`src/rtl/time_set_ctrl.sv`:
```
// time_set_ctrl: button-driven time editor that snapshots the live time, edits shadow copies
// and commits them to the counter chain as three single-cycle load writes (seconds first).
module time_set_ctrl #(
    parameter int HOURS_MAX      = 23,
    parameter int TIMEOUT_CYCLES = 50_000_000,
    parameter int TO_W           = 26
) (
    input  logic       clk,
    input  logic       reset,
    input  logic       btn_mode,
    input  logic       btn_up,
    input  logic       btn_down,
    input  logic       btn_ok,
    input  logic [5:0] cur_seconds,
    input  logic [5:0] cur_minutes,
    input  logic [5:0] cur_hours,
    output logic       load,
    output logic [1:0] addrs,
    output logic [5:0] data_in,
    output logic       edit_active,
    output logic [1:0] edit_field,
    output logic [5:0] edit_value
);
    typedef enum logic [2:0] {IDLE, EDIT_HR, EDIT_MIN, EDIT_SEC, WR_SEC, WR_MIN, WR_HR} state_t;

    state_t            state, state_n;
    logic [5:0]        sh_hr, sh_min, sh_sec, sh_hr_n, sh_min_n, sh_sec_n;
    logic [TO_W-1:0]   cnt, cnt_n;
    logic              editing, editing_n, expire, load_n;
    logic [1:0]        fld, code_n;
    logic [5:0]        sel, fmax, adj;

    function automatic logic [1:0] code_of(input state_t s);
        return (s == EDIT_HR || s == WR_HR) ? 2'b10 : (s == EDIT_MIN || s == WR_MIN) ? 2'b01 : 2'b00;
    endfunction

    function automatic logic [5:0] pick(input logic [1:0] c, input logic [5:0] h, m, s);
        return c == 2'b10 ? h : c == 2'b01 ? m : s;
    endfunction

    always_comb begin
        editing  = state inside {EDIT_HR, EDIT_MIN, EDIT_SEC};
        expire   = (TIMEOUT_CYCLES != 0) && (cnt == TO_W'(TIMEOUT_CYCLES - 1));
        fld      = code_of(state);
        sel      = pick(fld, sh_hr, sh_min, sh_sec);
        fmax     = fld == 2'b10 ? 6'(HOURS_MAX) : 6'd59;
        // Out-of-range snapshots land on 0 (up) or the field max (down)
        adj      = (btn_up && !btn_down) ? (sel >= fmax ? 6'd0 : sel + 6'd1) :
                   (btn_down && !btn_up) ? ((sel == 6'd0 || sel > fmax) ? fmax : sel - 6'd1) : sel;
        state_n  = state;
        sh_hr_n  = sh_hr;
        sh_min_n = sh_min;
        sh_sec_n = sh_sec;
        cnt_n    = '0;
        unique case (state)
            IDLE: if (btn_mode) begin
                state_n  = EDIT_HR;
                sh_hr_n  = cur_hours;
                sh_min_n = cur_minutes;
                sh_sec_n = cur_seconds;
            end
            EDIT_HR, EDIT_MIN, EDIT_SEC: begin
                if (btn_ok)
                    state_n = WR_SEC;
                else if (btn_mode)
                    state_n = state == EDIT_HR ? EDIT_MIN : state == EDIT_MIN ? EDIT_SEC : EDIT_HR;
                else if (btn_up || btn_down) begin
                    sh_hr_n  = fld == 2'b10 ? adj : sh_hr;
                    sh_min_n = fld == 2'b01 ? adj : sh_min;
                    sh_sec_n = fld == 2'b00 ? adj : sh_sec;
                end else if (expire)
                    state_n = IDLE;
                else
                    cnt_n = cnt + 1'b1;
            end
            WR_SEC:  state_n = WR_MIN;
            WR_MIN:  state_n = WR_HR;
            default: state_n = IDLE;
        endcase
        editing_n = state_n inside {EDIT_HR, EDIT_MIN, EDIT_SEC};
        load_n    = state_n inside {WR_SEC, WR_MIN, WR_HR};
        code_n    = code_of(state_n);
    end

    always_ff @(posedge clk) begin
        if (reset) begin
            state       <= IDLE;
            sh_hr       <= '0;
            sh_min      <= '0;
            sh_sec      <= '0;
            cnt         <= '0;
            load        <= 1'b0;
            addrs       <= 2'b00;
            data_in     <= '0;
            edit_active <= 1'b0;
            edit_field  <= 2'b00;
            edit_value  <= '0;
        end else begin
            state       <= state_n;
            sh_hr       <= sh_hr_n;
            sh_min      <= sh_min_n;
            sh_sec      <= sh_sec_n;
            cnt         <= cnt_n;
            load        <= load_n;
            addrs       <= load_n ? code_n : 2'b00;
            data_in     <= load_n ? pick(code_n, sh_hr_n, sh_min_n, sh_sec_n) : 6'd0;
            edit_active <= editing_n;
            edit_field  <= editing_n ? code_n : 2'b00;
            edit_value  <= editing_n ? pick(code_n, sh_hr_n, sh_min_n, sh_sec_n) : 6'd0;
        end
    end
endmodule

```
`config.mk`:
```
export PLATFORM = ihp-sg13g2
export DESIGN_NAME = time_set_ctrl
export DESIGN_NICKNAME = d
export VERILOG_FILES = /design/src/rtl/time_set_ctrl.sv
export SDC_FILE = /design/constraint.sdc
export NUM_CORES = 1
export LEC_CHECK = 0
export BUFFER_PORTS_ARGS = -buffer_cell sg13g2_buf_2
export CORE_UTILIZATION = 60
export DETAILED_ROUTE_END_ITERATION = 12
export GPL_ROUTABILITY_DRIVEN = 1
export MAX_ROUTING_LAYER = Metal4
export PLACE_DENSITY = 0.82
export SKIP_CTS_REPAIR_TIMING = 1
export SLEW_MARGIN = 20
export SYNTH_ARGS = -nofsm -noshare
export SYNTH_HDL_FRONTEND = slang
export SYNTH_SLANG_ARGS = --single-unit
```
`constraint.sdc`:
```
create_clock -name clk -period 3.9 [get_ports clk]
set_clock_uncertainty 0.15 [all_clocks]
set_input_delay 0.195 -clock clk [delete_from_list [all_inputs] [get_ports clk]]
set_output_delay 0.195 -clock clk [all_outputs]
set_load 0.01 [all_outputs]
```
==> impl_metrics.py, run 1 <==
metrics = {
    "routing": {
        "drcViolationCount": 0,
        "first_pass_iters": 5,
        "wl_metal3_um": 7130,
        "vias": 4569,
        "wl_per_cell_um": 26.2,
        "metal2_length_um": 8510,
        "viasPerCell": 6.82,
        "drt-initial-drc-count": 657,
        "route.antenna.remaining_nets": 0,
        "wl_metal4_um": 1900,
        "drt_wl_total_um": 17500,
    },
    "critical_path": {
        "crit_path_top_delay_cell": "o21ai_1",
        "crit_type": "reg2reg",
        "start_kind": "register",
        "critPathMaxStageDelay_ns": 0.43,
        "critical_path_required_ns": 3.96,
        "reg2reg_slack_ns": 1.22,
        "critPathArrivalTime_ns": 2.74,
        "worstPathCellList": "buf_1 > nor2_2 > a221oi_1 > o21ai_1 > buf_1 > o21ai_1 > a221oi_1 > a21oi_1 > a221oi_1 > and2_1 > nor3_1",
        "endpoint_kind": "register",
        "worst-path-max-fanout": 8,
        "crit_top_cell": "a221oi_1",
    },
    "floorplan": {
        "die_h_um": 150,
        "initial_utilization_pct": 61.0,
        "n_tap_cell": 0,
        "io_pins": 42,
        "num_rows": 30,
        "coreArea_mm2": 0.0130,
        "dieArea_mm2": 0.0225,
        "fp.dieW_um": 150,
    },
    "run_status": {
        "violations": "fanout limit",
        "status": "finished with violations",
    },
    "synth": {
        "ys_top_cells_by_area": "dfrbpq_1, nor2_1, o21ai_1",
        "syn-cell-area_mm2": 0.00794,
        "synth_ff_type": "dfrbpq_1",
        "avgSynthCellArea_um2": 14.3,
        "ys_seq_elements": 64,
        "seq_area_frac_synth_pct": 39.5,
        "synth_top_cell_area_share_pct": 39.5,
        "syn_inst": 556,
        "synth_area_leader_cell": "dfrbpq_1",
        "synth_cell_type_count": 37,
        "yosys_warnings": 1,
    },
    "timing": {
        "hold_viol": 0,
        "setup_violations": 0,
        "min_period_over_period_pct": 68.6,
        "grt_setup_unrepaired": "no",
        "drv_fanout": 1,
        "min_period_ns": 2.68,
        "finalMaxSlewViolations": 0,
        "maxSlewHeadroom_pct": 80.2,
        "tns_ns": 0,
        "max_freq_ghz": 0.374,
        "worst_pin_slew_ns": 0.497,
    },
    "clocking": {
        "root_buffer": "buf_4",
        "htreeDepth": 4,
        "cts-buffers-inserted": 17,
        "clockBufferDepth": 2,
        "insertion_delay_ns": 0.33,
        "clk_transition_reported_paths_ns": 0.03,
        "cts_tree": "built",
        "cts.sinks": 64,
    },
    "placement": {
        "dp.cells": 646,
        "io_buffers": 41,
        "place_congestion": 0.650,
        "place_hpwl_um": 13600,
    },
    "grt": {
        "first_global_vias": 4345,
        "grt_pass1_wl_um": 27700,
        "grt_max_degree": 17,
        "grt_overflow": 0,
        "track_usage_pct": 15.0,
        "antenna_found_initial": 0,
    },
    "final_layout": {
        "fin_nets": 696,
        "multi_input_area_mm2": 0.00422,
        "finalNonFillerCells": 670,
        "final_layout_size_suffix_gt1_share_pct": 10.1,
        "antenna_cells": 0,
        "layout_common_cells": "dfrbpq_1, tiehi, nor2_1",
        "regArea_mm2": 0.00314,
        "nFillCells": 637,
        "syn2layout_area_growth_pct": 13.9,
    },
    "power": {
        "p_per_area_mw_per_mm2": 190,
        "vdd_drop_max_uv": 2750,
        "p_leak_nw": 293,
    },
    "min_path": {
        "min_path_type": "in2reg",
    },
    "flow_run": {
        "max_cap_violations": 0,
    },
}
## power breakdown
| part | internal [mW] | total (mW) | switching [mW] |
|---|---|---|---|
| Sequential | 0.927 | 0.944 | 0.0162 |
| Combinational | 0.0998 | 0.284 | 0.184 |
| Clock | 0.308 | 0.486 | 0.177 |
## flip-flops by register name, summed over array words and instances, names as in the netlist
signal and count:
edit_value 6, sh_hr 6, sh_min 6, sh_sec 6, edit_active 1, data_in 6, state 2, addrs 2
cnt 26, load 1, edit_field 2
## cells by family after synthesis
| logic type | after synthesis | share of synthesized area (%) |
|---|---|---|
| multiplexers | 3 | 0.686 |
| AO/OA/AOI/OAI | 144 | 18.9 |
| flip-flops | 64 | 39.5 |
| XOR/XNOR | 26 | 4.76 |
| buffers and inverters | 66 | 7.22 |
| other | 1 | 0.0914 |
| AND/OR/NAND/NOR | 252 | 28.8 |
## stage by stage
stage,util [%],hold WS (ns),setup WS [ns],area [um^2],power (mW)
6_report,69.5,0.0273,1.22,9040,1.71
4_1_cts,68.6,-0.0424,1.34,8930,1.71
5_1_grt,69.5,0.00365,1.10,9040,1.78
3_5_place_dp,65.6,0.152,1.35,8530,1.22
2_1_floorplan,-,0.131,1.99,8400,1.15
3_3_place_gp,65.6,0.153,1.38,8530,1.21
## synth_stat cells, types with 10 or more instances
| cell type | instances |
|---|---|
| dfrbpq_1 | 64 |
| nor2_1 | 59 |
| o21ai_1 | 45 |
| a21oi_1 | 37 |
| and2_1 | 37 |
| a22oi_1 | 34 |
| nand2_1 | 34 |
| nand3_1 | 28 |
| buf_1 | 22 |
| inv_1 | 21 |
| a221oi_1 | 17 |
| nor2b_1 | 16 |
| buf_2 | 14 |
| xor2_1 | 14 |
| nor3_1 | 13 |
| nand4_1 | 12 |
| xnor2_1 | 12 |
| a21o_1 | 10 |
## critical path: cells and delay by family (launching register included)
| kind | cells | cell delay, ns |
|---|---|---|
| compound gates | 6 | 1.32 |
| flops | 1 | 0.25 |
| simple gates | 3 | 0.39 |
| buf+inv | 2 | 0.45 |
## layout make-up
class	count	area share, %
tie cells	64	5.14
clock buffers	17	4.34
flip-flops and latches	64	34.7
repair buffers	78	7.79
multi-input cells	425	46.7
inverters	22	1.34
## worst paths after layout
check / startpoint / endpoint / cells past startpoint
setup / recovery: load / data_in[0] / 11
hold / removal: cur_seconds[0] / sh_sec[0] / 4
setup reg to reg: load / data_in[0] / 11
hold reg to reg: cnt[0] / cnt[0] / 1
## layer usage
| layer | track usage [%] | vias up | part of all wire, % |
|---|---|---|---|
| Metal1 | - | 2172 | - |
| Metal2 | 28.5 | 2051 | 49 |
| Metal3 | 15.6 | 346 | 41 |
| Metal4 | 0.818 | 0 | 11 |
| Metal5 | - | - | 0 |
(Power assumes the default switching activity.)
==> inputs of run 2 (changes only) <==
Settings changed: CORE_UTILIZATION 60 to 55, PLACE_DENSITY 0.82 to 0.79.
Clock period 3.9 ns to 2.45 ns, I/O delays scaled along.
==> run 2 against run 1 <==
The run ends with hold timing, fanout limit unresolved. Total power up 61%. Critical path type unchanged. Largest cell class unchanged. Non-clock buffer count up 43. Highest routed layer unchanged. First-iteration DRC count down 51%. Routed wire length down 0.35%. Fmax up 15%. Die area up 6.9%. Critical path depth up 2.
==> impl_metrics.py, run 2 (synthesis results as in run 1) <==
metrics = {
    "placement": {
        "dpl_cell_area_mm2": 0.00870,
        "io_buffers": 41,
        "place_congestion": 0.700,
        "place_hpwl_um": 13700,
    },
    "final_layout": {
        "syn2layout_area_growth_pct": 19.4,
        "mostFrequentLayoutCell": "tiehi",
        "fin_nets": 739,
        "layout_common_cells": "tiehi, dfrbpq_1, nor2_1",
        "regMostFlops": "cnt",
        "antenna_cells": 0,
        "stdcell_area_mm2": 0.00947,
        "final_layout_size_suffix_gt1_share_pct": 11.6,
        "largest_register_ff_count": 26,
    },
    "clocking": {
        "cts.sinks": 64,
        "htreeDepth": 4,
        "insertion_delay_ns": 0.33,
        "root_buffer": "buf_4",
        "cts-buffers-inserted": 17,
        "clockBufferDepth": 2,
        "clk_transition_reported_paths_ns": 0.03,
        "cts_tree": "built",
    },
    "timing": {
        "finalMaxSlewViolations": 0,
        "tns_ns": 0,
        "min_period_over_period_pct": 94.7,
        "min_period_ns": 2.32,
        "hold_viol": 1,
        "setup_violations": 0,
        "timing.hold.ws_ns": -0.00428,
        "drv_fanout": 1,
        "worst_pin_slew_ns": 0.338,
        "maxSlewHeadroom_pct": 86.5,
        "grt_setup_unrepaired": "no",
        "max_freq_ghz": 0.431,
    },
    "routing": {
        "vias": 4564,
        "drt-initial-drc-count": 319,
        "first_pass_iters": 7,
        "viasPerCell": 6.40,
        "drcViolationCount": 0,
        "wl_per_cell_um": 24.5,
        "drt_wl_total_um": 17500,
        "route.antenna.remaining_nets": 0,
    },
    "grt": {
        "antenna_found_initial": 0,
        "grt_overflow": 0,
        "first_global_vias": 4368,
        "track_usage_pct": 13.8,
        "grt_pass1_wl_um": 27400,
        "grt_max_degree": 17,
    },
    "critical_path": {
        "critPathArrivalTime_ns": 2.39,
        "path_buf_inv": 3,
        "crit_type": "reg2reg",
        "start_kind": "register",
        "crit_family": "compound AO/OA/AOI/OAI gates",
        "crit_top_cell": "a221oi_1",
        "endpoint_kind": "register",
        "critPathMaxStageDelay_ns": 0.28,
        "crit_path_top_delay_cell": "dfrbpq_1",
        "worstPathCellList": "buf_2 > buf_1 > nor2b_1 > nand2_1 > a21o_1 > a21o_2 > a221oi_1 > a221oi_1 > buf_2 > o21ai_1 > a221oi_1 > a21o_1 > and2_1",
        "critical_path_required_ns": 2.52,
        "worst-path-max-fanout": 8,
    },
    "power": {
        "finalPower_mw": 2.76,
        "vdd_drop_max_uv": 5630,
        "p_per_area_mw_per_mm2": 292,
        "p_leak_nw": 331,
    },
    "floorplan": {
        "num_rows": 31,
        "fp.dieW_um": 155,
        "coreArea_mm2": 0.0140,
        "initial_utilization_pct": 56.7,
        "die_h_um": 155,
        "io_pins": 42,
        "n_tap_cell": 0,
        "dieArea_mm2": 0.0241,
    },
    "run_status": {
        "status": "finished with violations",
        "violations": "hold timing, fanout limit",
    },
    "min_path": {
        "min_path_type": "in2reg",
    },
    "flow_run": {
        "max_cap_violations": 0,
    },
}
==> run 2: changes by cell type in the layout (fill, tap and decap cells not counted), sizes merged <==
cell,change
buf,+35
dlygate4sd3,+8
==> run 2: path summary, 6_finish.rpt <==
| kind | end | cells past startpoint | startpoint | slack (ns) |
|---|---|---|---|---|
| worst max-delay path | data_in[4] | 13 | load | 0.13 |
| worst min register to register | cnt[0] | 1 | cnt[0] | 0.17 |
| worst min-delay path | sh_hr[2] | 5 | cur_hours[2] | -0.004 |
| worst max register to register | data_in[4] | 13 | load | 0.13 |
==> run 2: final cells by class <==
class | instances | area (um^2)
Multi-Input combinational cell | 425 | 4250
Timing Repair Buffer | 121 | 1110
Tie cell | 64 | 464
Inverter | 22 | 122
Clock buffer | 17 | 392
Fill cell | 712 | 4530
Sequential cell | 64 | 3140
==> run 2: where the power goes <==
| part | switching, mW | internal [mW] |
|---|---|---|
| clock | 0.278 | 0.491 |
| combinational | 0.300 | 0.191 |
| sequential | 0.0258 | 1.48 |
| total | 0.603 | 2.16 |
==> run 2: per-layer routing <==
layer | track usage, % | routed length [um]
Metal5 | - | 0
Metal3 | 16.4 | 8080
Metal4 | 0.610 | 1160
Metal2 | 23.7 | 8240
==> run 2: stage by stage <==
step | util, % | instances | setup WS [ns]
6_report | 67.7 | 713 | 0.130
2_1_floorplan | - | 619 | 0.539
3_3_place_gp | 62.1 | 668 | 0.0687
5_1_grt | 67.7 | 713 | 0.00968
4_1_cts | 64.9 | 685 | 0.0498
3_5_place_dp | 62.1 | 668 | 0.0646
==> run 2: worst min-delay path: cells and delay by family <==
family,cells,cell delay [ns]
AOI/OAI and AO/OA,3,0.22
buffers and inverters,1,0.06
and+or+nand+nor,1,0.03
==> inputs of run 3 (changes only) <==
Settings changed: CORE_UTILIZATION 55 to 60, PLACE_DENSITY 0.79 to 0.82.
Clock period 2.45 ns to 2.71 ns, I/O delays scaled along.
==> run 3 against run 2 <==
The flow still finishes with violations (hold timing, fanout limit). Routed wire length shrank 3.6%. Via count shrank 2.1%. Sequential cell count is the same. Global-route usage grew 0.46 points. Clock-buffer cell count is the same. Largest cell class unchanged. Die area shrank 6.5%. Combinational power shrank 16%. Design area shrank 2.6%. Critical path type unchanged. Cell count shrank 3.6%.
==> impl_metrics.py, run 3 (synthesis results as in run 1) <==
metrics = {
    "critical_path": {
        "crit_type": "reg2reg",
        "endpoint_kind": "register",
        "critPathMaxStageDelay_ns": 0.32,
        "start_kind": "register",
        "critical_path_required_ns": 2.77,
        "crit_top_cell": "a221oi_1",
        "worst-path-max-fanout": 8,
        "worstPathCellList": "buf_1 > inv_1 > a221oi_1 > o21ai_1 > nor3_2 > a21oi_1 > a221oi_1 > o21ai_1 > a221oi_1 > a21o_1 > and2_1",
        "critPathArrivalTime_ns": 2.60,
        "crit_path_top_delay_cell": "a221oi_1",
    },
    "power": {
        "p_leak_nw": 292,
        "vdd_drop_max_uv": 5060,
        "finalPower_mw": 2.46,
        "p_per_area_mw_per_mm2": 267,
    },
    "routing": {
        "route.antenna.remaining_nets": 0,
        "vias": 4469,
        "drt_wl_total_um": 16800,
        "wl_per_cell_um": 24.5,
        "drt-initial-drc-count": 487,
        "first_pass_iters": 5,
        "viasPerCell": 6.51,
        "drcViolationCount": 0,
    },
    "clocking": {
        "clk_transition_reported_paths_ns": 0.03,
        "htreeDepth": 4,
        "cts.sinks": 64,
        "clockBufferDepth": 2,
        "cts_tree": "built",
        "cts-buffers-inserted": 17,
        "root_buffer": "buf_4",
        "insertion_delay_ns": 0.33,
    },
    "run_status": {
        "status": "finished with violations",
        "violations": "hold timing, fanout limit",
    },
    "grt": {
        "grt_overflow": 0,
        "antenna_found_initial": 0,
        "track_usage_pct": 14.3,
        "grt_pass1_wl_um": 26500,
        "grt_max_degree": 17,
        "first_global_vias": 4283,
    },
    "timing": {
        "min_period_ns": 2.54,
        "max_freq_ghz": 0.394,
        "finalMaxSlewViolations": 0,
        "timing.hold.ws_ns": -0.00728,
        "drv_fanout": 1,
        "hold_viol": 3,
        "maxSlewHeadroom_pct": 81.3,
        "min_period_over_period_pct": 93.6,
        "setup_violations": 0,
        "worst_pin_slew_ns": 0.469,
    },
    "floorplan": {
        "io_pins": 42,
        "coreArea_mm2": 0.0130,
        "initial_utilization_pct": 61.0,
        "num_rows": 30,
        "fp.dieW_um": 150,
        "die_h_um": 150,
        "dieArea_mm2": 0.0225,
        "n_tap_cell": 0,
    },
    "final_layout": {
        "syn2layout_area_growth_pct": 16.3,
        "multi_input_area_mm2": 0.00422,
        "final_layout_size_suffix_gt1_share_pct": 10.0,
        "nFillCells": 594,
        "fin_nets": 713,
        "largest_register_ff_count": 26,
        "regArea_mm2": 0.00314,
        "fin_util_pct": 70.9,
        "antenna_cells": 0,
        "regMostFlops": "cnt",
        "layout_common_cells": "dfrbpq_1, tiehi, nor2_1",
    },
    "placement": {
        "io_buffers": 41,
        "place_hpwl_um": 13400,
        "place_congestion": 0.732,
    },
    "flow_run": {
        "max_cap_violations": 0,
    },
    "min_path": {
        "min_path_type": "in2reg",
    },
}
run 3: report_power, final:
| group | switching, mW | internal (mW) |
|---|---|---|
| logic | 0.258 | 0.153 |
| clock network | 0.247 | 0.443 |
| registers | 0.0251 | 1.33 |
run 3: per-stage QoR:
step	cells	setup WS, ns	setup TNS, ns	area, um^2
2_1_floorplan	619	0.799	0	8400
3_3_place_gp	656	0.250	0	8610
3_5_place_dp	656	0.218	0	8610
4_1_cts	673	0.198	0	9000
5_1_grt	687	-0.0212	-0.0407	9230
6_report	687	0.173	0	9230
run 3: final cells by class:
class	count	share of cell area, %
Tie cell	64	5.03
Sequential cell	64	34.0
Multi-Input combinational cell	425	45.8
Timing Repair Buffer	95	9.67
Inverter	22	1.32
Clock buffer	17	4.25
run 3: layer usage:
metal / wire, um / track usage, %
Metal2: 8020 / 26.0
Metal4: 1790 / 0.941
Metal5: 0 / -
Metal3: 7030 / 15.5
run 3: worst paths after layout:
check	to	slack, ns	startpoint	depth (start not counted)
worst max-delay path	data_in[4]	0.17	state[0]	11
worst min-delay path	sh_min[1]	-0.007	cur_minutes[1]	5
worst max register to register	data_in[4]	0.17	state[0]	11
worst min register to register	cnt[14]	0.18	cnt[14]	2
run 3: critical path: cells and delay by family, from the launching register on:
kind	cells	cell delay, ns
AO/OA/AOI/OAI	7	1.35
buffers and inverters	2	0.35
AND/OR/NAND/NOR	2	0.32
flip-flops	1	0.26
